$ cat config.mk
export PLATFORM = asap7
export DESIGN_NAME = pwm_pulse_decoder
export DESIGN_NICKNAME = d
export VERILOG_FILES = /design/src/rtl/pwm_pulse_decoder.sv
export SDC_FILE = /design/constraint.sdc
export NUM_CORES = 1
export LEC_CHECK = 0
export ABC_CLOCK_PERIOD_IN_PS = 710
export BUFFER_PORTS_ARGS = -buffer_cell BUFx4_ASAP7_75t_R
export CAP_MARGIN = 5
export CORE_ASPECT_RATIO = 1.75
export CORE_MARGIN = 1
export CORE_UTILIZATION = 60
export CORNER = BC
export DETAILED_ROUTE_END_ITERATION = 8
export MAX_ROUTING_LAYER = M5
export PLACE_DENSITY = 0.81
export SYNTH_ARGS = -nofsm -noshare
export SYNTH_HDL_FRONTEND = slang
export SYNTH_SLANG_ARGS = --single-unit
$ cat constraint.sdc
# times in ps, capacitances in fF
create_clock -name CLOCK_50 -period 710 [get_ports CLOCK_50]
set_input_delay 213 -clock CLOCK_50 [delete_from_list [all_inputs] [get_ports CLOCK_50]]
set_output_delay 213 -clock CLOCK_50 [all_outputs]
set_load 2 [all_outputs]
$ cat src/rtl/pwm_pulse_decoder.sv
// rtl/pwm_pulse_decoder.sv - servo-style PWM pulse width/period decoder with glitch rejection and loss detect
module pwm_pulse_decoder #(
  parameter int TICK_DIV   = 50,
  parameter int MIN_US     = 1000,
  parameter int MAX_US     = 2000,
  parameter int TIMEOUT_US = 25000,
  parameter int GLITCH_US  = 500
) (
  input  logic        CLOCK_50,
  input  logic        reset,
  input  logic        PWMin,
  output logic [15:0] PulseWidth,
  output logic [15:0] Period,
  output logic [11:0] Setting,
  output logic        Valid,
  output logic        SignalLost,
  output logic [7:0]  GlitchCount
);

  localparam int PRE_W = (TICK_DIV > 1) ? $clog2(TICK_DIV) : 1;
  localparam logic [PRE_W-1:0] PRE_LAST   = PRE_W'(TICK_DIV - 1);
  localparam logic [15:0]      MIN_W      = 16'(MIN_US);
  localparam logic [15:0]      MAX_W      = 16'(MAX_US);
  localparam logic [15:0]      GLITCH_W   = 16'(GLITCH_US);
  localparam logic [15:0]      TIMEOUT_W  = 16'(TIMEOUT_US);
  localparam logic [16:0]      GLITCH_MAX = 17'(2 * MAX_US);
  localparam logic [16:0]      DEN        = 17'(MAX_US - MIN_US);
  localparam logic [4:0]       DIV_STEPS  = 5'd24;

  typedef enum logic [1:0] {
    WAIT_RISE = 2'd0,
    HIGH      = 2'd1,
    DIVIDE    = 2'd2
  } state_t;

  // Synchronizer chain; deliberately not reset so it keeps tracking the pin
  // through reset and no false rising edge appears when a pulse is in flight.
  logic [2:0] sync_q;
  always_ff @(posedge CLOCK_50) begin
    sync_q <= {sync_q[1:0], PWMin};
  end

  logic rise, fall, tick;
  assign rise = sync_q[1] & ~sync_q[2];
  assign fall = ~sync_q[1] & sync_q[2];

  state_t           state_q, state_d;
  logic [PRE_W-1:0] presc_q, presc_d;
  logic [15:0]      width_q, width_d, width_inc;
  logic [15:0]      per_q, per_d, per_inc;
  logic [15:0]      meas_q, meas_d;
  logic [23:0]      num_q, num_d;
  logic [15:0]      rem_q, rem_d;
  logic [23:0]      quot_q, quot_d;
  logic [4:0]       div_cnt_q, div_cnt_d;
  logic             pend_q, pend_d;
  logic             have_prev_q, have_prev_d;
  logic             lost_q, lost_d;
  logic [15:0]      pw_q, pw_d;
  logic [15:0]      period_q, period_d;
  logic [11:0]      setting_q, setting_d;
  logic             valid_q, valid_d;
  logic [7:0]       glitch_q, glitch_d;

  // Microsecond prescaler, period/timeout counter and loss-of-signal tracking.
  always_comb begin
    tick        = (presc_q == PRE_LAST);
    presc_d     = (rise || tick) ? '0 : presc_q + PRE_W'(1);
    width_inc   = (tick && width_q != 16'hFFFF) ? width_q + 16'd1 : width_q;
    per_inc     = (tick && per_q != 16'hFFFF) ? per_q + 16'd1 : per_q;
    per_d       = rise ? 16'd0 : per_inc;
    period_d    = period_q;
    have_prev_d = have_prev_q;
    lost_d      = lost_q;
    if (rise) begin
      if (have_prev_q) begin
        period_d = per_inc;
      end
      have_prev_d = 1'b1;
    end else if (per_inc >= TIMEOUT_W) begin
      lost_d      = 1'b1;
      have_prev_d = 1'b0;
    end
    // An accepted pulse always restores the signal, even on a coincident timeout.
    if (valid_d) begin
      lost_d = 1'b0;
    end
  end

  logic [16:0] rem_sh;
  logic [15:0] w_clamp;
  logic [15:0] w_off;
  logic [7:0]  glitch_inc;

  // Measurement FSM: width capture, glitch rejection and the serial divider.
  always_comb begin
    state_d    = state_q;
    width_d    = width_q;
    meas_d     = meas_q;
    num_d      = num_q;
    rem_d      = rem_q;
    quot_d     = quot_q;
    div_cnt_d  = div_cnt_q;
    pend_d     = pend_q;
    pw_d       = pw_q;
    setting_d  = setting_q;
    valid_d    = 1'b0;
    glitch_d   = glitch_q;
    glitch_inc = (glitch_q == 8'hFF) ? glitch_q : glitch_q + 8'd1;
    rem_sh     = {rem_q, num_q[23]};
    w_clamp    = (width_inc < MIN_W) ? MIN_W : ((width_inc > MAX_W) ? MAX_W : width_inc);
    w_off      = w_clamp - MIN_W;
    unique case (state_q)
      WAIT_RISE: begin
        if (rise) begin
          state_d = HIGH;
          width_d = 16'd0;
        end
      end
      HIGH: begin
        // The tick landing on the falling-edge cycle still belongs to the pulse.
        width_d = width_inc;
        if (fall) begin
          if (width_inc < GLITCH_W || {1'b0, width_inc} > GLITCH_MAX) begin
            glitch_d = glitch_inc;
            state_d  = WAIT_RISE;
          end else begin
            meas_d    = width_inc;
            // MAX_US - MIN_US is assumed below 4096 so the offset fits 12 bits.
            num_d     = {w_off[11:0], 12'd0};
            rem_d     = 16'd0;
            quot_d    = 24'd0;
            div_cnt_d = 5'd0;
            state_d   = DIVIDE;
          end
        end
      end
      DIVIDE: begin
        // A new pulse may start while dividing; start measuring it right away.
        if (rise) begin
          pend_d  = 1'b1;
          width_d = 16'd0;
        end else if (pend_q && fall) begin
          pend_d   = 1'b0;
          glitch_d = glitch_inc;
        end else if (pend_q) begin
          width_d = width_inc;
        end
        if (div_cnt_q != DIV_STEPS) begin
          if (rem_sh >= DEN) begin
            rem_d  = 16'(rem_sh - DEN);
            quot_d = {quot_q[22:0], 1'b1};
          end else begin
            rem_d  = rem_sh[15:0];
            quot_d = {quot_q[22:0], 1'b0};
          end
          num_d     = {num_q[22:0], 1'b0};
          div_cnt_d = div_cnt_q + 5'd1;
        end else begin
          pw_d      = meas_q;
          setting_d = (quot_q > 24'd4095) ? 12'hFFF : quot_q[11:0];
          valid_d   = 1'b1;
          state_d   = pend_d ? HIGH : WAIT_RISE;
          pend_d    = 1'b0;
        end
      end
      default: begin
        state_d = WAIT_RISE;
      end
    endcase
  end

  // State registers with synchronous reset; a reset mid-pulse discards it.
  always_ff @(posedge CLOCK_50) begin
    if (reset) begin
      state_q     <= WAIT_RISE;
      presc_q     <= '0;
      width_q     <= 16'd0;
      per_q       <= 16'd0;
      meas_q      <= 16'd0;
      num_q       <= 24'd0;
      rem_q       <= 16'd0;
      quot_q      <= 24'd0;
      div_cnt_q   <= 5'd0;
      pend_q      <= 1'b0;
      have_prev_q <= 1'b0;
      lost_q      <= 1'b0;
      pw_q        <= 16'd0;
      period_q    <= 16'd0;
      setting_q   <= 12'd0;
      valid_q     <= 1'b0;
      glitch_q    <= 8'd0;
    end else begin
      state_q     <= state_d;
      presc_q     <= presc_d;
      width_q     <= width_d;
      per_q       <= per_d;
      meas_q      <= meas_d;
      num_q       <= num_d;
      rem_q       <= rem_d;
      quot_q      <= quot_d;
      div_cnt_q   <= div_cnt_d;
      pend_q      <= pend_d;
      have_prev_q <= have_prev_d;
      lost_q      <= lost_d;
      pw_q        <= pw_d;
      period_q    <= period_d;
      setting_q   <= setting_d;
      valid_q     <= valid_d;
      glitch_q    <= glitch_d;
    end
  end

  assign PulseWidth  = pw_q;
  assign Period      = period_q;
  assign Setting     = lost_q ? 12'd0 : setting_q;
  assign Valid       = valid_q;
  assign SignalLost  = lost_q;
  assign GlitchCount = glitch_q;

endmodule

$ cat asap7_excerpts/config.mk
# Some lines of asap7/config.mk
# A value set with ?= is a default, which the design's own settings replace.
export DONT_USE_CELLS          = *x1p*_ASAP7* *xp*_ASAP7*
export DONT_USE_CELLS          += SDF* ICG*
export MIN_ROUTING_LAYER       ?= M2
export MIN_CLK_ROUTING_LAYER   ?= M4
export MAX_ROUTING_LAYER       ?= M7
$ cat asap7_excerpts/tech.lef
# Some lines of asap7/lef/asap7_tech_1x_201209.lef
LAYER M2
  TYPE ROUTING ;
  DIRECTION HORIZONTAL ;
  WIDTH 0.018 ;
  PITCH 0.045 0.036 ;
END M2
LAYER M3
  TYPE ROUTING ;
  DIRECTION VERTICAL ;
  PITCH 0.036 ;
  WIDTH 0.018 ;
END M3
LAYER M4
  TYPE ROUTING ;
  DIRECTION HORIZONTAL ;
  PITCH 0.048 ;
  WIDTH 0.024 ;
END M4
LAYER M5
  TYPE ROUTING ;
  DIRECTION VERTICAL ;
  PITCH 0.048 ;
  WIDTH 0.024 ;
END M5
LAYER M6
  TYPE ROUTING ;
  DIRECTION HORIZONTAL ;
  PITCH 0.064 ;
  WIDTH 0.032 ;
END M6
LAYER M7
  TYPE ROUTING ;
  DIRECTION VERTICAL ;
  PITCH 0.064 ;
  WIDTH 0.032 ;
  TYPE ROUTING ;
  DIRECTION VERTICAL ;
END M7
# Some lines of asap7/lef/asap7sc7p5t_28_R_1x_220121a.lef
SITE asap7sc7p5t
  CLASS CORE ;
  SIZE 0.054 BY 0.270 ;
END asap7sc7p5t
$ cat asap7_excerpts/setRC.tcl
# Some lines of asap7/setRC.tcl
# Resistance in kohm and capacitance in fF, per um of wire. Final timing uses extracted values instead.
set_layer_rc -layer M2 -resistance 4.62311E-02 -capacitance 1.84542E-01
set_layer_rc -layer M3 -resistance 3.63251E-02 -capacitance 1.53955E-01
set_layer_rc -layer M4 -resistance 2.03083E-02 -capacitance 1.89434E-01
set_layer_rc -layer M5 -resistance 1.93005E-02 -capacitance 1.71593E-01
set_layer_rc -layer M6 -resistance 1.18619E-02 -capacitance 1.76146E-01
set_layer_rc -layer M7 -resistance 1.25311E-02 -capacitance 1.47030E-01
set_wire_rc -signal -resistance 3.23151E-02 -capacitance 1.73323E-01
set_wire_rc -clock -resistance 5.13971E-02 -capacitance 1.44549E-01
$ cat asap7_excerpts/cells.lib
/* An excerpt, not the whole library; the values are those that the flow read. It holds, for a
   selection of cell families, the type with the most total area after synthesis of run 1. Some
   cells of the worst setup path after synthesis of run 1 are included. Some of that path's arcs
   have their delay table, in full. Units and nominal conditions, the same in each file, are given
   once. Everything else is left out. */
/* asap7/lib/NLDM/asap7sc7p5t_AO_RVT_FF_nldm_211120.lib.gz */
library (asap7sc7p5t_AO_RVT_FF_nldm_211120) {
  delay_model : table_lookup;
  capacitive_load_unit (1,ff);
  leakage_power_unit : "1pW";
  time_unit : "1ps";
  voltage_unit : "1V";
  nom_temperature : 0;
  nom_voltage : 0.77;
  operating_conditions (PVT_0P77V_0C) {
    process : 1;
    temperature : 0;
    voltage : 0.77;
  }
  cell (AOI21x1_ASAP7_75t_R) {
    area : 0.11664;
    leakage_power () {
      value : 80.7926;
    }
    pin (Y) {
      direction : output;
      function : "(!A1 * !B) + (!A2 * !B)";
      max_capacitance : 23.04;
    }
    pin (A1) {
      direction : input;
      capacitance : 1.23979;
      rise_capacitance : 1.22328;
      fall_capacitance : 1.23979;
    }
    pin (A2) {
      direction : input;
      capacitance : 1.08977;
      rise_capacitance : 1.08884;
      fall_capacitance : 1.08977;
    }
    pin (B) {
      direction : input;
      capacitance : 1.24162;
      rise_capacitance : 1.24162;
      fall_capacitance : 1.23913;
    }
  }
}
/* asap7/lib/NLDM/asap7sc7p5t_INVBUF_RVT_FF_nldm_220122.lib.gz */
library (asap7sc7p5t_INVBUF_RVT_FF_nldm_211120) {
  lu_table_template (delay_template_7x7_x1) {
    variable_1 : input_net_transition;
    variable_2 : total_output_net_capacitance;
  }
  cell (BUFx2_ASAP7_75t_R) {
    area : 0.0729;
    pin (Y) {
      direction : output;
      function : "A";
      max_capacitance : 92.16;
      timing () {
        related_pin : "A";
        timing_sense : positive_unate;
        timing_type : combinational;
        cell_rise (delay_template_7x7_x1) {
          index_1 ("5, 10, 20, 40, 80, 160, 320");
          index_2 ("1.44, 2.88, 5.76, 11.52, 23.04, 46.08, 92.16");
          values ( \
            "12.833, 15.1458, 19.2469, 27.0069, 42.2618, 72.6543, 133.354", \
            "14.375, 16.6819, 20.7855, 28.5441, 43.7948, 74.1835, 134.892", \
            "17.1077, 19.4002, 23.4934, 31.2509, 46.5124, 76.8973, 137.61", \
            "20.8177, 23.184, 27.2907, 35.1222, 50.3904, 80.7705, 141.482", \
            "25.6039, 28.1015, 32.3042, 40.0777, 55.4388, 85.8452, 146.558", \
            "31.6728, 34.398, 38.8072, 46.5747, 61.8341, 92.0182, 152.527", \
            "38.4882, 41.6179, 46.4592, 54.3858, 69.8277, 100.137, 160.306" \
          );
        }
      }
    }
    pin (A) {
      direction : input;
      capacitance : 0.577042;
      rise_capacitance : 0.577042;
      fall_capacitance : 0.576706;
    }
  }
  cell (INVx1_ASAP7_75t_R) {
    area : 0.04374;
    leakage_power () {
      value : 32.6162;
    }
    pin (Y) {
      direction : output;
      function : "!A";
      max_capacitance : 46.08;
      timing () {
        related_pin : "A";
        timing_sense : negative_unate;
        timing_type : combinational;
        cell_rise (delay_template_7x7_x1) {
          index_1 ("5, 10, 20, 40, 80, 160, 320");
          index_2 ("0.72, 1.44, 2.88, 5.76, 11.52, 23.04, 46.08");
          values ( \
            "5.14806, 7.10554, 10.9386, 18.4988, 33.611, 63.8098, 124.057", \
            "6.61307, 8.77241, 12.5882, 20.1878, 35.2695, 65.3812, 125.717", \
            "8.68634, 11.5546, 16.0743, 23.6779, 38.7117, 68.7532, 129.057", \
            "11.5826, 15.3862, 21.4407, 30.6086, 45.8807, 76.0423, 136.01", \
            "15.5679, 20.7902, 28.861, 41.2033, 59.6935, 89.9615, 149.886", \
            "21.3729, 28.3053, 39.0587, 55.8996, 80.5968, 117.616, 178.899", \
            "30.1036, 39.2435, 53.6985, 75.924, 109.691, 159.007, 233.942" \
          );
        }
      }
    }
    pin (A) {
      direction : input;
      capacitance : 0.683716;
      rise_capacitance : 0.683678;
      fall_capacitance : 0.683716;
    }
  }
}
/* asap7/lib/NLDM/asap7sc7p5t_OA_RVT_FF_nldm_211120.lib.gz */
library (asap7sc7p5t_OA_RVT_FF_nldm_211120) {
  cell (OA211x2_ASAP7_75t_R) {
    area : 0.11664;
    leakage_power () {
      value : 109.87;
    }
    pin (Y) {
      direction : output;
      function : "(A1 * B * C) + (A2 * B * C)";
      max_capacitance : 92.16;
    }
    pin (A1) {
      direction : input;
      capacitance : 0.541166;
      rise_capacitance : 0.536639;
      fall_capacitance : 0.541166;
    }
    pin (A2) {
      direction : input;
      capacitance : 0.570419;
      rise_capacitance : 0.570067;
      fall_capacitance : 0.570419;
    }
    pin (B) {
      direction : input;
      capacitance : 0.437017;
      rise_capacitance : 0.437017;
      fall_capacitance : 0.430291;
    }
    pin (C) {
      direction : input;
      capacitance : 0.447261;
      rise_capacitance : 0.447261;
      fall_capacitance : 0.439142;
    }
  }
}
/* asap7/lib/NLDM/asap7sc7p5t_SIMPLE_RVT_FF_nldm_211120.lib.gz */
library (asap7sc7p5t_SIMPLE_RVT_FF_nldm_250407) {
  lu_table_template (delay_template_7x7) {
    variable_1 : input_net_transition;
    variable_2 : total_output_net_capacitance;
  }
  cell (AND3x1_ASAP7_75t_R) {
    area : 0.08748;
    pin (Y) {
      direction : output;
      function : "(A * B * C)";
      max_capacitance : 46.08;
      timing () {
        related_pin : "A";
        timing_sense : positive_unate;
        timing_type : combinational;
        cell_rise (delay_template_7x7) {
          index_1 ("5, 10, 20, 40, 80, 160, 320");
          index_2 ("0.72, 1.44, 2.88, 5.76, 11.52, 23.04, 46.08");
          values ( \
            "16.0344, 18.6404, 23.0903, 31.0843, 46.3355, 76.5464, 136.823", \
            "17.3127, 19.9042, 24.3472, 32.3537, 47.6155, 77.8285, 138.107", \
            "19.8466, 22.4517, 26.9087, 34.9106, 50.1874, 80.3965, 140.697", \
            "23.2598, 25.891, 30.4629, 38.6268, 53.9673, 84.1819, 144.492", \
            "28.0943, 30.7526, 35.2763, 43.4149, 58.9087, 89.3045, 149.595", \
            "34.8629, 37.6854, 42.2992, 50.426, 65.7889, 96.2693, 156.899", \
            "44.3464, 47.5245, 52.4611, 60.7998, 76.2058, 106.644, 167.15" \
          );
        }
      }
    }
    pin (A) {
      direction : input;
      capacitance : 0.653322;
      rise_capacitance : 0.652422;
      fall_capacitance : 0.653322;
    }
    pin (B) {
      direction : input;
      capacitance : 0.612447;
      rise_capacitance : 0.612447;
      fall_capacitance : 0.601276;
    }
    pin (C) {
      direction : input;
      capacitance : 0.645417;
      rise_capacitance : 0.645417;
      fall_capacitance : 0.633478;
    }
  }
  cell (OR3x1_ASAP7_75t_R) {
    area : 0.08748;
    cell_leakage_power : 72.8067;
    leakage_power () {
      value : 72.8067;
    }
    pin (Y) {
      direction : output;
      function : "(A) + (B) + (C)";
      max_capacitance : 46.08;
    }
    pin (A) {
      direction : input;
      capacitance : 0.653695;
      rise_capacitance : 0.653695;
      fall_capacitance : 0.652467;
    }
    pin (B) {
      direction : input;
      capacitance : 0.613187;
      rise_capacitance : 0.60146;
      fall_capacitance : 0.613187;
    }
    pin (C) {
      direction : input;
      capacitance : 0.646268;
      rise_capacitance : 0.633163;
      fall_capacitance : 0.646268;
    }
  }
}
/* asap7/lib/NLDM/asap7sc7p5t_SEQ_RVT_FF_nldm_220123.lib */
library (asap7sc7p5t_SEQ_RVT_FF_nldm_220123) {
  cell (DFFHQNx1_ASAP7_75t_R) {
    area : 0.2916;
    leakage_power () {
      value : 150.698;
    }
    pin (QN) {
      direction : output;
      function : "IQN";
      max_capacitance : 46.08;
    }
    pin (CLK) {
      direction : input;
      capacitance : 0.52201;
      rise_capacitance : 0.517449;
      fall_capacitance : 0.52201;
    }
    pin (D) {
      direction : input;
      capacitance : 0.62135;
      rise_capacitance : 0.62135;
      fall_capacitance : 0.619256;
    }
    ff (IQN,IQNN) {
      clocked_on : "CLK";
      next_state : "!D";
    }
  }
}
=== After elaboration in Yosys (flattened, before gate mapping) ===
Index checks and enable logic that the tools add are counted.

* Register bits after elaboration: 184
* Bits of input ports: 3
* Word-level logic and storage cells: 125

* Add/subtract/negate cells: 7
* Magnitude comparators: 7
* Eq/ne operators: 17
* Multiplexer cells: 49
* Bitwise logic cells: 7
* Reductions and logical operators: 20

{| class="wikitable"
|+ Operators with widths
! kind !! number
|-
| $mux 16 || 10
|-
| $mux 24 || 6
|-
| $pmux 24 s2 || 2
|-
| $mux 12 || 4
|-
| $pmux 16 s3 || 1
|-
| $mux 8 || 5
|-
| $add 16x1->16 const B || 2
|-
| $ne 16x16->1 const B || 2
|-
| $pmux 16 s2 || 1
|-
| $gt 24x12->1 const B || 1
|-
| $ge 17x10->1 const B || 1
|-
| $ge 16x15->1 const B || 1
|-
| $gt 16x11->1 const B || 1
|-
| $gt 16x12->1 const B || 1
|-
| $lt 16x10->1 const B || 1
|-
| $lt 16x9->1 const B || 1
|-
| $ne 2x2->1 const B || 8
|-
| $pmux 8 s2 || 1
|-
| $sub 16x10->16 const B || 1
|-
| $mux 5 || 3
|-
| $sub 12x10->12 const B || 1
|-
| $mux 1 || 10
|-
| $pmux 5 s2 || 1
|-
| $add 8x1->8 const B || 1
|-
| 22 further kinds || 41
|}

=== Depth between registers and ports, before layout ===
Gate-level depths: netlist of run 1.

* Depth in word-level cells: 10
* Depth in mapped cells: 13
* Mapped depth without buffers: 9

=== Worst setup path before layout of run 1 ===
No wires, ideal clock.

* Kind: in2reg
* From: in reset
* To: reg glitch_q[0], in the netlist GlitchCount[0]
* Library setup time: 15.3 ps
* Arrival: 322.0 ps
* Data required time: 694.7 ps
* Setup slack: 372.7 ps
* Stages: 5
* Cell sequence: BUFx2 -> INVx1 -> BUFx2 -> BUFx2 -> AND3x1

{| class="wikitable"
|+ RTL lines
! what !! line !! text
|-
| from (decl) || 10 || <nowiki>input logic reset,</nowiki>
|-
| to (signal assigned) || 210 || <nowiki>glitch_q <= glitch_d;</nowiki>
|-
| to (decl) || 63 || <nowiki>logic [7:0] glitch_q, glitch_d;</nowiki>
|}

No word-level cell between the ends.

=== Worst setup path in the final report of run 1 ===
* From: reg presc_q[3]
* To: reg num_q[19]

* Cells in the longest elaborated chain, start to end: 10
* Elaborated cells on any way between the ends: 16

{| class="wikitable"
|+ RTL lines
! what !! line !! text
|-
| from (decl) || 48 || <nowiki>logic [PRE_W-1:0] presc_q, presc_d;</nowiki>
|-
| from (signal assigned) || 195 || <nowiki>presc_q <= presc_d;</nowiki>
|-
| $eq 6x6->1 * || 67 || <nowiki>tick = (presc_q == PRE_LAST);</nowiki>
|-
| $logic_and 1x1->1 * || 69 || <nowiki>width_inc = (tick && width_q != 16'hFFFF) ? width_q + 16'd1 : width_q;</nowiki>
|-
| $mux 16 * || 69 ||
|-
| $gt 16x11->1 || 111 || <nowiki>w_clamp = (width_inc < MIN_W) ? MIN_W : ((width_inc > MAX_W) ? MAX_W : width_inc);</nowiki>
|-
| $mux 12 (2 in a row) || 111 ||
|-
| $sub 12x10->12 || 112 || <nowiki>w_off = w_clamp - MIN_W;</nowiki>
|-
| $mux 24 || 124 || <nowiki>if (width_inc < GLITCH_W || {1'b0, width_inc} > GLITCH_MAX) begin</nowiki>
|-
| $mux 24 || 123 || <nowiki>if (fall) begin</nowiki>
|-
| $pmux 24 s2 || 113 || <nowiki>unique case (state_q)</nowiki>
|-
| to (signal assigned) || 199 || <nowiki>num_q <= num_d;</nowiki>
|-
| to (decl) || 52 || <nowiki>logic [23:0] num_q, num_d;</nowiki>
|}

Every way passes the cells marked *; elsewhere a longest branch is shown, timed or not. The select of a mux whose other input is x is not followed.
A chain may end at the register's enable or synchronous reset.

=== Use of the excerpt's cells after synthesis of run 1 ===
{| class="wikitable"
|+ Instances and area
! cell type !! number !! total area (µm²)
|-
| DFFHQNx1 || 172 || 50.155
|-
| OR3x1 || 105 || 9.185
|-
| AOI21x1 || 57 || 6.648
|-
| OA211x2 || 57 || 6.648
|-
| INVx1 || 108 || 4.724
|-
| BUFx2 || 50 || 3.645
|-
| AND3x1 || 35 || 3.062
|-
| other types (32) || 388 || 43.186
|-
| all cells || 972 || 127.254
|}

=== Slew, load and delay along the worst setup path after synthesis of run 1 ===
No wires, ideal clock.

* Kind: in2reg
* Input arrival: 213.0 ps

{| class="wikitable"
|+ Arcs
! cell type !! pins !! transitions !! input transition (ps) !! load capacitance (fF) !! cell delay (ps)
|-
| BUFx2 || A -> Y || fall -> fall || 0.0 || 6.65 || 18.9
|-
| INVx1 || A -> Y || fall -> rise || 19.4 || 5.24 || 22.1
|-
| BUFx2 || A -> Y || rise -> rise || 34.1 || 4.90 || 24.9
|-
| BUFx2 || A -> Y || rise -> rise || 18.1 || 6.09 || 23.4
|-
| AND3x1 || A -> Y || rise -> rise || 21.1 || 0.62 || 19.7
|}

* Arrival: 322.0 ps
* Data required time: 694.7 ps
* Setup slack: 372.7 ps

==> results.sh, run 1 <==
export IMPL_postCtsHoldBufs=0
export IMPL_cp_common_cell="OR3x1"
export IMPL_synth_fp_nets=975
export IMPL_yosys_area_top_type_share_pct=39.4
export IMPL_fin_cells=1137
export IMPL_synth_most_common_cell="DFFHQNx1"
export IMPL_rsz0062_at_grt="no"
export IMPL_fmaxAchievable_mhz=2250
export IMPL_num_vias=8366
export IMPL_ys_async_sr_fraction_pct=0
export IMPL_grt_pass1_wl_um=3670
export IMPL_synthTopCellsByArea="DFFHQNx1 39%, OR3x1 7.2%, AOI21x1 5.2%"
export IMPL_routedWlPerCell_um=2.01
export IMPL_ir_drop_v=0.00509
export IMPL_place_hpwl_um=1570
export IMPL_finalCritPeriodShare_pct=62.5
export IMPL_htreeDepth=4
export IMPL_drt_initial_drc_count=192
export IMPL_viasPerCell=7.36
export IMPL_avgSynthCellArea_um2=0.131
export IMPL_first_pass_iters=4
export IMPL_synth_cells=972
export IMPL_fin_setup_tns_ps=0
export IMPL_relSlewSlack_pct=31.0
export IMPL_drc=0
export IMPL_final_max_slew_viol_count=0
export IMPL_hold_viol_final=0
export IMPL_final_layout_size_suffix_gt1_share_pct=27.9
export IMPL_skew_ps=4.13
export IMPL_finalSetupViolCount=0
export IMPL_die_area_um2=277
export IMPL_crit_required_ps=768
export IMPL_worst_path_buf_inv=0
export IMPL_worst_slew_pin_slew_ps=221
export IMPL_crit_arrival_ps=502
export IMPL_n_antenna_cell=0
export IMPL_worstSetupEndpointType="flip-flop"
export IMPL_gr_total_overflow=0
export IMPL_ys_seq_area_share_pct=39.4
export IMPL_drv_cap=0
export IMPL_slowest_delay_ps=99
export IMPL_start_util_pct=60.6
export IMPL_cts_inserted_buffers=17
export IMPL_leakage_nw=88.6
export IMPL_grt_max_degree=72
export IMPL_rows=71
export IMPL_clock_sinks=172
export IMPL_synthTopCellsByCount="172 x DFFHQNx1, 108 x INVx1, 105 x OR3x1"
export IMPL_clockRootBuffer="BUFx4"
export IMPL_crit_type="reg -> reg"
export IMPL_dp_cells=1106
export IMPL_grt_pass1_vias=7975
export IMPL_synth_ff_type="DFFHQNx1"
export IMPL_ctsResizeCount=0
export IMPL_cts_setup_buffers=0
export IMPL_drtAntennaViolNets=0
export IMPL_cp_max_fo=71
export IMPL_cts_clk_slew_worst_paths_ps=13
export IMPL_cts_buffer_depth=2
export IMPL_fin_crit_ps=444
export IMPL_crit_path_cell_trace="NAND2x1, OR5x1, OR3x1, AO22x1, OR3x1, NAND3x1, AND3x2, OA31x2, OAI22x1"
export IMPL_status="completed"
export IMPL_synth_area_um2=127
export IMPL_dieHeight_um=21.3
export IMPL_crit_path_start_kind="flip-flop"
export IMPL_hold_class="reg -> reg"
export IMPL_ys_warn_count=1
export IMPL_synth_seq_cells=172
export IMPL_crit_family="simple AND/OR/NAND/NOR gates"
export IMPL_synth_cell_types=39
export IMPL_n_fill_cell=1096
export IMPL_slowest_stage="AND3x2"
export IMPL_die_w_um=13.0
export IMPL_io_pins=57
export IMPL_syn_to_final_growth_pct=8.07
export IMPL_yosysTopAreaCell="DFFHQNx1"
export IMPL_cts_tree="built"
export IMPL_core_region_area_um2=210
export IMPL_portBuffers=56
export IMPL_final_net_count=986
export IMPL_grt_usage_pct=13.2
export IMPL_clkLatencyLatePin_ps=64
export IMPL_wl_um=2290
export IMPL_gp_congestion=0.620
export IMPL_p_per_area_mw_per_mm2=5350
-- worst reg2reg max path: cells and delay by family (launching register included) --
| kind | cells | stage delay, ps |
|---|---|---|
| simple gates | 6 | 268 |
| compound gates | 3 | 121 |
| flops | 1 | 51 |
-- routing by layer --
| layer | global-route usage (%) | routed length [µm] | vias up | part of all wire (%) |
|---|---|---|---|---|
| M7 | - | 0 | - | 0 |
| M6 | - | 0 | 0 | 0 |
| M2 | 19.1 | 776 | 4608 | 34 |
| M1 | - | - | 3399 | - |
| M4 | 2.06 | 119 | 54 | 5.2 |
| M5 | 2.73 | 46 | 0 | 2.0 |
| M3 | 24.4 | 1350 | 305 | 59 |
-- worst paths after layout --
check	from	slack (ps)	to	depth (start not counted)
min reg2reg	sync_q[0]	29	sync_q[1]	1
min	sync_q[0]	29	sync_q[1]	1
max	presc_q[3]	266	num_q[19]	9
max reg2reg	presc_q[3]	266	num_q[19]	9
-- flip-flops by register name, summed over array words and instances, names as in the netlist --
name,count
quot_q,24
Period,16
PulseWidth,16
meas_q,16
per_q,16
rem_q,16
width_q,16
num_q,12
setting_q,12
GlitchCount,8
presc_q,6
div_cnt_q,5
sync_q,3
state_q,2
SignalLost,1
Valid,1
have_prev_q,1
pend_q,1
-- cell families after synthesis --
family	after synthesis	synth area share (%)
buf+inv	177	8.09
xor+xnor	32	4.03
compound gates	245	23.5
flops	172	39.4
fa+ha+maj	2	0.206
simple gates	344	24.8
-- power by group --
| part | internal [mW] | total [mW] | switching (mW) |
|---|---|---|---|
| Clock | 0.189 | 0.333 | 0.144 |
| Sequential | 0.369 | 0.372 | 0.00287 |
| Combinational | 0.0103 | 0.0311 | 0.0208 |
-- layout make-up --
class / instances / area (µm²) / area share [%]
clock buffers: 26 / 4.75 / 3.46
clock inverters: 5 / 0.773 / 0.562
inverters: 108 / 4.72 / 3.44
multi-input cells: 623 / 66.8 / 48.6
flip-flops and latches: 172 / 50.2 / 36.5
well taps: 142 / 4.14 / 3.01
repair buffers: 61 / 6.15 / 4.47
-- stage by stage --
stage	cell area (µm²)	hold WS [ps]	utilization [%]	power, mW	worst slack (ps)
after floorplan	127	28.2	-	0.411	373
after global placement	132	28.9	62.8	0.415	275
after detailed placement	132	29.4	62.8	0.415	274
after CTS	138	28.3	65.4	0.737	274
after global routing	138	29.3	65.4	0.748	256
final	138	28.8	65.4	0.736	266
-- cells in the final DEF, fill, tap and decap left out, types with 3 or more instances in the layout --
cell type	count
NOR3x1	5
BUFx2	5
AO32x1	5
AO31x2	4
OAI21x1	11
OA21x2	20
DFFHQNx1	172
BUFx4	57
OAI22x1	16
XNOR2x2	16
NAND2x1	53
OR5x1	6
AO221x1	12
OA31x2	7
INVx6	3
OR3x1	105
OA211x2	57
AOI21x1	57
BUFx10	16
AO21x1	44
AND2x2	44
AND3x1	34
XOR2x2	16
BUFx3	5
INVx1	108
OR4x1	21
AND5x1	6
NOR2x1	42
OR2x2	12
AO211x2	3
AND4x1	10
NAND3x1	4
Note: power is estimated with default switching activity, not from simulation.
==> run 2: changes to the inputs <==
==> config.mk (replaced) <==
export PLATFORM = asap7
export DESIGN_NAME = pwm_pulse_decoder
export DESIGN_NICKNAME = d
export VERILOG_FILES = /design/src/rtl/pwm_pulse_decoder.sv
export SDC_FILE = /design/constraint.sdc
export NUM_CORES = 1
export LEC_CHECK = 0
export ABC_AREA = 1
export ABC_CLOCK_PERIOD_IN_PS = 400
export BUFFER_PORTS_ARGS = -buffer_cell BUFx4_ASAP7_75t_R
export CAP_MARGIN = 5
export CORE_ASPECT_RATIO = 1.75
export CORE_MARGIN = 1
export CORE_UTILIZATION = 56
export CORNER = BC
export DETAILED_ROUTE_END_ITERATION = 8
export MAX_ROUTING_LAYER = M5
export PLACE_DENSITY = 0.79
export SYNTH_ARGS = -nofsm -noshare
export SYNTH_HDL_FRONTEND = slang
export SYNTH_SLANG_ARGS = --single-unit
==> constraint.sdc (replaced) <==
# times in ps, capacitances in fF
create_clock -name CLOCK_50 -period 400 [get_ports CLOCK_50]
set_input_delay 120 -clock CLOCK_50 [delete_from_list [all_inputs] [get_ports CLOCK_50]]
set_output_delay 120 -clock CLOCK_50 [all_outputs]
set_load 2 [all_outputs]
==> results.sh, run 2 <==
export IMPL_status="completed"
export IMPL_cts_setup_buffers=0
export IMPL_gp_congestion=0.614
export IMPL_top_layer_used="M5"
export IMPL_crit_required_ps=451
export IMPL_power_switching_mw=0.280
export IMPL_cts_tree="built"
export IMPL_gr_total_overflow=0
export IMPL_grt_usage_pct=11.9
export IMPL_fmaxAchievable_mhz=2630
export IMPL_synth_seq_cells=172
export IMPL_hold_worst_slack_ps=28.9
export IMPL_die_w_um=13.7
export IMPL_viasPerCell=6.39
export IMPL_grt_pass1_vias=8171
export IMPL_synthTopCellsByArea="DFFHQNx1 37%, NOR2x1 10%, OA21x2 6.5%"
export IMPL_slowest_stage="DFFHQNx1"
export IMPL_cts_buffer_depth=2
export IMPL_grt_pass1_wl_um=3700
export IMPL_whs_path_depth=1
export IMPL_finalPower_mw=1.28
export IMPL_final_max_slew_viol_count=0
export IMPL_final_common_cell="INVx1"
export IMPL_p_sw_share_pct=21.9
export IMPL_worst_slew_pin_slew_ps=126
export IMPL_yosys_area_top_type_share_pct=37.3
export IMPL_relSlewSlack_pct=60.6
export IMPL_wl_um=2200
export IMPL_crit_type="reg -> reg"
export IMPL_fin_setup_tns_ps=0
export IMPL_synth_cell_types=36
export IMPL_clkPwrFrac_pct=45.5
export IMPL_drt_initial_drc_count=100
export IMPL_skew_ps=8.35
export IMPL_ys_warn_count=1
export IMPL_clockRootBuffer="BUFx4"
export IMPL_clock_sinks=172
export IMPL_synth_fp_nets=1098
export IMPL_dp_cells=1274
export IMPL_finalCritPeriodShare_pct=95.2
export IMPL_synth_most_common_cell="INVx1"
export IMPL_n_antenna_cell=0
export IMPL_grt_max_degree=43
export IMPL_syn_to_final_growth_pct=9.94
export IMPL_r2r_worst_path_cells=16
export IMPL_worstSetupEndpointType="flip-flop"
export IMPL_cts_inserted_buffers=17
export IMPL_io_pins=57
export IMPL_yosysTopAreaCell="DFFHQNx1"
export IMPL_portBuffers=56
export IMPL_ys_seq_area_share_pct=37.3
export IMPL_top_register="quot_q"
export IMPL_combPwrFrac_pct=3.2
export IMPL_clkLatencyLatePin_ps=68
export IMPL_crit_path_start_kind="flip-flop"
export IMPL_first_pass_iters=5
export IMPL_synth_area_um2=135
export IMPL_largest_reg_flops=24
export IMPL_place_hpwl_um=1670
export IMPL_rows=75
export IMPL_start_util_pct=57.0
export IMPL_synthTopCellsByCount="184 x INVx1, 172 x DFFHQNx1, 158 x NOR2x1"
export IMPL_fin_cells=1306
export IMPL_num_vias=8341
export IMPL_power_frac_seq_pct=51.3
export IMPL_dr_wl_m3_um=1240
export IMPL_ctsResizeCount=0
export IMPL_slowest_delay_ps=51
export IMPL_synth_ff_type="DFFHQNx1"
export IMPL_final_net_count=1146
export IMPL_final_cell_mix="184 x INVx1, 172 x DFFHQNx1, 158 x NOR2x1"
export IMPL_final_layout_size_suffix_gt1_share_pct=26.8
export IMPL_ir_drop_v=0.00363
export IMPL_dieHeight_um=22.5
export IMPL_cp_max_fo=26
export IMPL_fin_crit_ps=381
export IMPL_fin_util_pct=62.7
export IMPL_drv_cap=0
export IMPL_crit_path_cell_trace="NOR2x1, NAND2x2, NOR2x2, AOI21x1, BUFx6f, XOR2x2, INVx1, NAND3x1, OAI21x1, NAND2x1, AOI21x1, NAND3x2, NAND2x2, BUFx3, OA22x2, NOR2x1"
export IMPL_ys_async_sr_fraction_pct=0
export IMPL_die_area_um2=309
export IMPL_postCtsHoldBufs=0
export IMPL_hold_class="reg -> reg"
export IMPL_hold_viol_final=0
export IMPL_p_per_area_mw_per_mm2=8630
export IMPL_rsz0062_at_grt="no"
export IMPL_avgSynthCellArea_um2=0.123
export IMPL_leakage_nw=98.5
export IMPL_finalSetupViolCount=0
export IMPL_m2_length_um=805
export IMPL_drtAntennaViolNets=0
export IMPL_drc=0
export IMPL_wl_m4_um=114
export IMPL_synth_cells=1095
export IMPL_crit_arrival_ps=431
export IMPL_htreeDepth=4
export IMPL_core_region_area_um2=236
export IMPL_routedWlPerCell_um=1.69
export IMPL_internal_power_mw=0.998
export IMPL_cts_clk_slew_worst_paths_ps=14
run 2: changes by cell type after synthesis, sizes merged, moves of 17 or more:
cell   before  now
AO22        3   25
AOI22       0   25
BUF        69   45
NOR2       42  167
OA21       20   86
OR3       105    1
INV       108  187
OA211      57    1
OR4        21    4
NAND2      53   97
run 2: cell families after synthesis:
group / Yosys count / synth area share (%)
xor gates and xnor gates: 31 / 3.69
AOI/OAI and AO/OA: 272 / 22.6
buffers and inverters: 232 / 9.01
and+or+nand+nor: 388 / 27.4
DFF: 172 / 37.3
run 2: per-layer routing:
metal  vias up  track usage, %
M3         229            21.5
M6           0               -
M2        4492            17.5
M5           0            2.46
M1        3582               -
M7           -               -
M4          38            2.33
run 2: path summary, 6_finish.rpt:
check / start / to / slack, ps
max: width_q[10] / num_q[23] / 19
min reg2reg: sync_q[0] / sync_q[1] / 29
max reg2reg: width_q[10] / num_q[23] / 19
min: sync_q[0] / sync_q[1] / 29
run 2: area by class of cell:
| class | count | area (µm²) |
|---|---|---|
| Fill cell | 1268 | 88.2 |
| Multi-Input combinational cell | 691 | 72.3 |
| Sequential cell | 172 | 50.2 |
| Inverter | 187 | 8.25 |
| Timing Repair Buffer | 74 | 7.41 |
| Clock buffer | 27 | 4.75 |
| Tap cell | 150 | 4.37 |
| Clock inverter | 5 | 0.729 |
run 2: through the flow:
stage / setup WS (ps) / area (µm²)
after floorplan: 46.9 / 135
after global placement: 25.2 / 143
after detailed placement: 20.2 / 143
after CTS: 22.5 / 148
after global routing: 4.73 / 148
final: 19.2 / 148
run 2: power by group through the flow:
stage               registers, mW  logic, mW  clock network (mW)
floorplan                   0.677     0.0344                   0
global placement            0.677     0.0406                   0
detailed placement          0.677     0.0407                   0
CTS                         0.656     0.0409               0.589
global route                0.655     0.0427               0.610
finish                      0.656     0.0405               0.582
run 2: worst max-delay path, delay by kind of cell (launching register included):
kind,cells,cell delay [ps]
and+or+nand+nor,8,117
buffers and inverters,3,78
AOI/OAI and AO/OA,4,77
DFF,1,51
xor gates and xnor gates,1,34
==> run 3: changes to the inputs <==
--- a/config.mk
+++ b/config.mk
@@ -5,17 +5,17 @@
 export SDC_FILE = /design/constraint.sdc
 export NUM_CORES = 1
 export LEC_CHECK = 0
-export ABC_AREA = 1
+export ABC_AREA = 0
 export ABC_CLOCK_PERIOD_IN_PS = 400
 export BUFFER_PORTS_ARGS = -buffer_cell BUFx4_ASAP7_75t_R
 export CAP_MARGIN = 5
 export CORE_ASPECT_RATIO = 1.75
 export CORE_MARGIN = 1
-export CORE_UTILIZATION = 56
+export CORE_UTILIZATION = 55
 export CORNER = BC
 export DETAILED_ROUTE_END_ITERATION = 8
 export MAX_ROUTING_LAYER = M5
-export PLACE_DENSITY = 0.79
+export PLACE_DENSITY = 0.78
 export SYNTH_ARGS = -nofsm -noshare
 export SYNTH_HDL_FRONTEND = slang
 export SYNTH_SLANG_ARGS = --single-unit
==> results.sh, run 3 (synthesis results as in run 1) <==
export IMPL_cp_max_fo=11
export IMPL_p_per_area_mw_per_mm2=9590
export IMPL_htreeDepth=4
export IMPL_relSlewSlack_pct=38.4
export IMPL_skew_ps=5.57
export IMPL_dieHeight_um=22.1
export IMPL_finalCritPeriodShare_pct=90.4
export IMPL_grt_busiest_layer="M3"
export IMPL_clockRootBuffer="BUFx4"
export IMPL_grt_max_degree=60
export IMPL_worstSetupEndpointType="flip-flop"
export IMPL_cts_clk_slew_worst_paths_ps=13
export IMPL_grt_pass1_vias=7993
export IMPL_gr_total_overflow=0
export IMPL_grt_util_m3_pct=21.6
export IMPL_top_register="quot_q"
export IMPL_slowest_delay_ps=53
export IMPL_ctsResizeCount=0
export IMPL_postCtsHoldBufs=0
export IMPL_cts_inserted_buffers=17
export IMPL_core_region_area_um2=229
export IMPL_drt_initial_drc_count=119
export IMPL_syn_to_final_growth_pct=9.28
export IMPL_worst_path_buf_inv=1
export IMPL_place_hpwl_um=1560
export IMPL_crit_required_ps=450
export IMPL_clock_sinks=172
export IMPL_cts_setup_buffers=0
export IMPL_worst_slew_pin_slew_ps=197
export IMPL_min_delay_start="sync_q[0]"
export IMPL_cts_tree="built"
export IMPL_r2r_worst_path_cells=10
export IMPL_fmaxAchievable_mhz=2770
export IMPL_final_net_count=996
export IMPL_start_util_pct=55.6
export IMPL_pre_cts_ws_ps=42.0
export IMPL_cts_buffer_depth=2
export IMPL_drv_cap=0
export IMPL_portBuffers=56
export IMPL_final_max_slew_viol_count=0
export IMPL_crit_arrival_ps=411
export IMPL_hold_worst_slack_ps=27.6
export IMPL_whs_path_depth=1
export IMPL_crit_type="reg -> reg"
export IMPL_m2_usage_pct=18.4
export IMPL_grt_usage_pct=12.3
export IMPL_worstReg2RegEnd="num_q[16]"
export IMPL_r2r_slack_ps=38
export IMPL_die_w_um=13.5
export IMPL_slowest_stage="OR5x1"
export IMPL_status="completed"
export IMPL_fin_crit_ps=362
export IMPL_timing_final_ws_setup_ps=38.5
export IMPL_hold_viol_final=0
export IMPL_viasPerCell=7.24
export IMPL_finalSetupViolCount=0
export IMPL_crit_path_cell_trace="NAND2x1, OR5x1, BUFx3, OR3x1, OA21x2, OR4x1, OA31x2, AO21x1, OA211x2, AOI221x1"
export IMPL_rsz0062_at_grt="no"
export IMPL_reg2reg_from="presc_q[3]"
export IMPL_final_common_cell="DFFHQNx1"
export IMPL_drtAntennaViolNets=0
export IMPL_drc=0
export IMPL_grt_pass1_wl_um=3650
export IMPL_routedWlPerCell_um=1.95
export IMPL_first_pass_iters=4
export IMPL_largest_reg_flops=24
export IMPL_leakage_nw=90.6
export IMPL_fin_setup_tns_ps=0
export IMPL_ir_drop_v=0.00284
export IMPL_n_antenna_cell=0
export IMPL_hold_class="reg -> reg"
export IMPL_rows=74
export IMPL_final_cell_mix="172 x DFFHQNx1, 108 x INVx1, 105 x OR3x1"
export IMPL_io_pins=57
export IMPL_fin_util_pct=60.8
export IMPL_gp_congestion=0.579
export IMPL_grt_util_m4_pct=2.56
export IMPL_die_area_um2=299
export IMPL_num_vias=8343
export IMPL_wl_um=2240
export IMPL_crit_family="compound AO/OA/AOI/OAI gates"
export IMPL_clkLatencyLatePin_ps=66
export IMPL_final_layout_size_suffix_gt1_share_pct=28.7
export IMPL_hold_end="sync_q[1]"
export IMPL_crit_path_start_kind="flip-flop"
-- run 3: layout make-up --
cell class	count	area [µm²]
Multi-Input combinational cell	623	66.8
Clock buffer	27	5.21
Tap cell	148	4.32
Inverter	108	4.72
Clock inverter	4	0.642
Timing Repair Buffer	71	7.20
Fill cell	1160	89.7
Sequential cell	172	50.2
-- run 3: power by group --
part | leakage, nW | internal, mW | total (mW) | switching, mW
clock | 5.23 | 0.364 | 0.618 | 0.253
sequential | 28.3 | 0.655 | 0.660 | 0.00506
combinational | 57.1 | 0.0186 | 0.0556 | 0.0369
total | 90.6 | 1.04 | 1.33 | 0.295
-- run 3: worst max-delay path by stage --
| stage | from | end | slack (ps) | depth (start not counted) |
|---|---|---|---|---|
| 2_1_floorplan | width_q[4] | num_q[22] | 70 | 13 |
| 3_3_place_gp | width_q[1] | num_q[15] | 45 | 10 |
| 3_5_place_dp | width_q[1] | num_q[18] | 42 | 10 |
| 4_1_cts | width_q[1] | num_q[14] | 43 | 9 |
| 5_1_grt | presc_q[3] | num_q[16] | 30 | 10 |
| 6_report | presc_q[3] | num_q[16] | 38 | 10 |
-- run 3: stage by stage --
step                      total power [mW]  area, µm²  cells
after floorplan                      0.730        127    972
after global placement               0.736        133   1122
after detailed placement             0.736        133   1122
after CTS                             1.34        139   1153
after global routing                  1.36        139   1153
final                                 1.33        139   1153
-- run 3: routing by layer --
metal  routed length [µm]  vias to the layer above
M1                      -                     3419
M2                    787                     4510
M3                   1270                      345
M4                    117                       69
M5                     69                        0
M6                      0                        0
M7                      0                        -
-- run 3: worst reg2reg max path, stage by stage (launching register included) --
cell	delay [ps]
DFFHQNx1	51
NAND2x1	9
OR5x1	53
BUFx3	27
OR3x1	25
OA21x2	23
OR4x1	30
OA31x2	22
AO21x1	45
OA211x2	49
AOI221x1	11
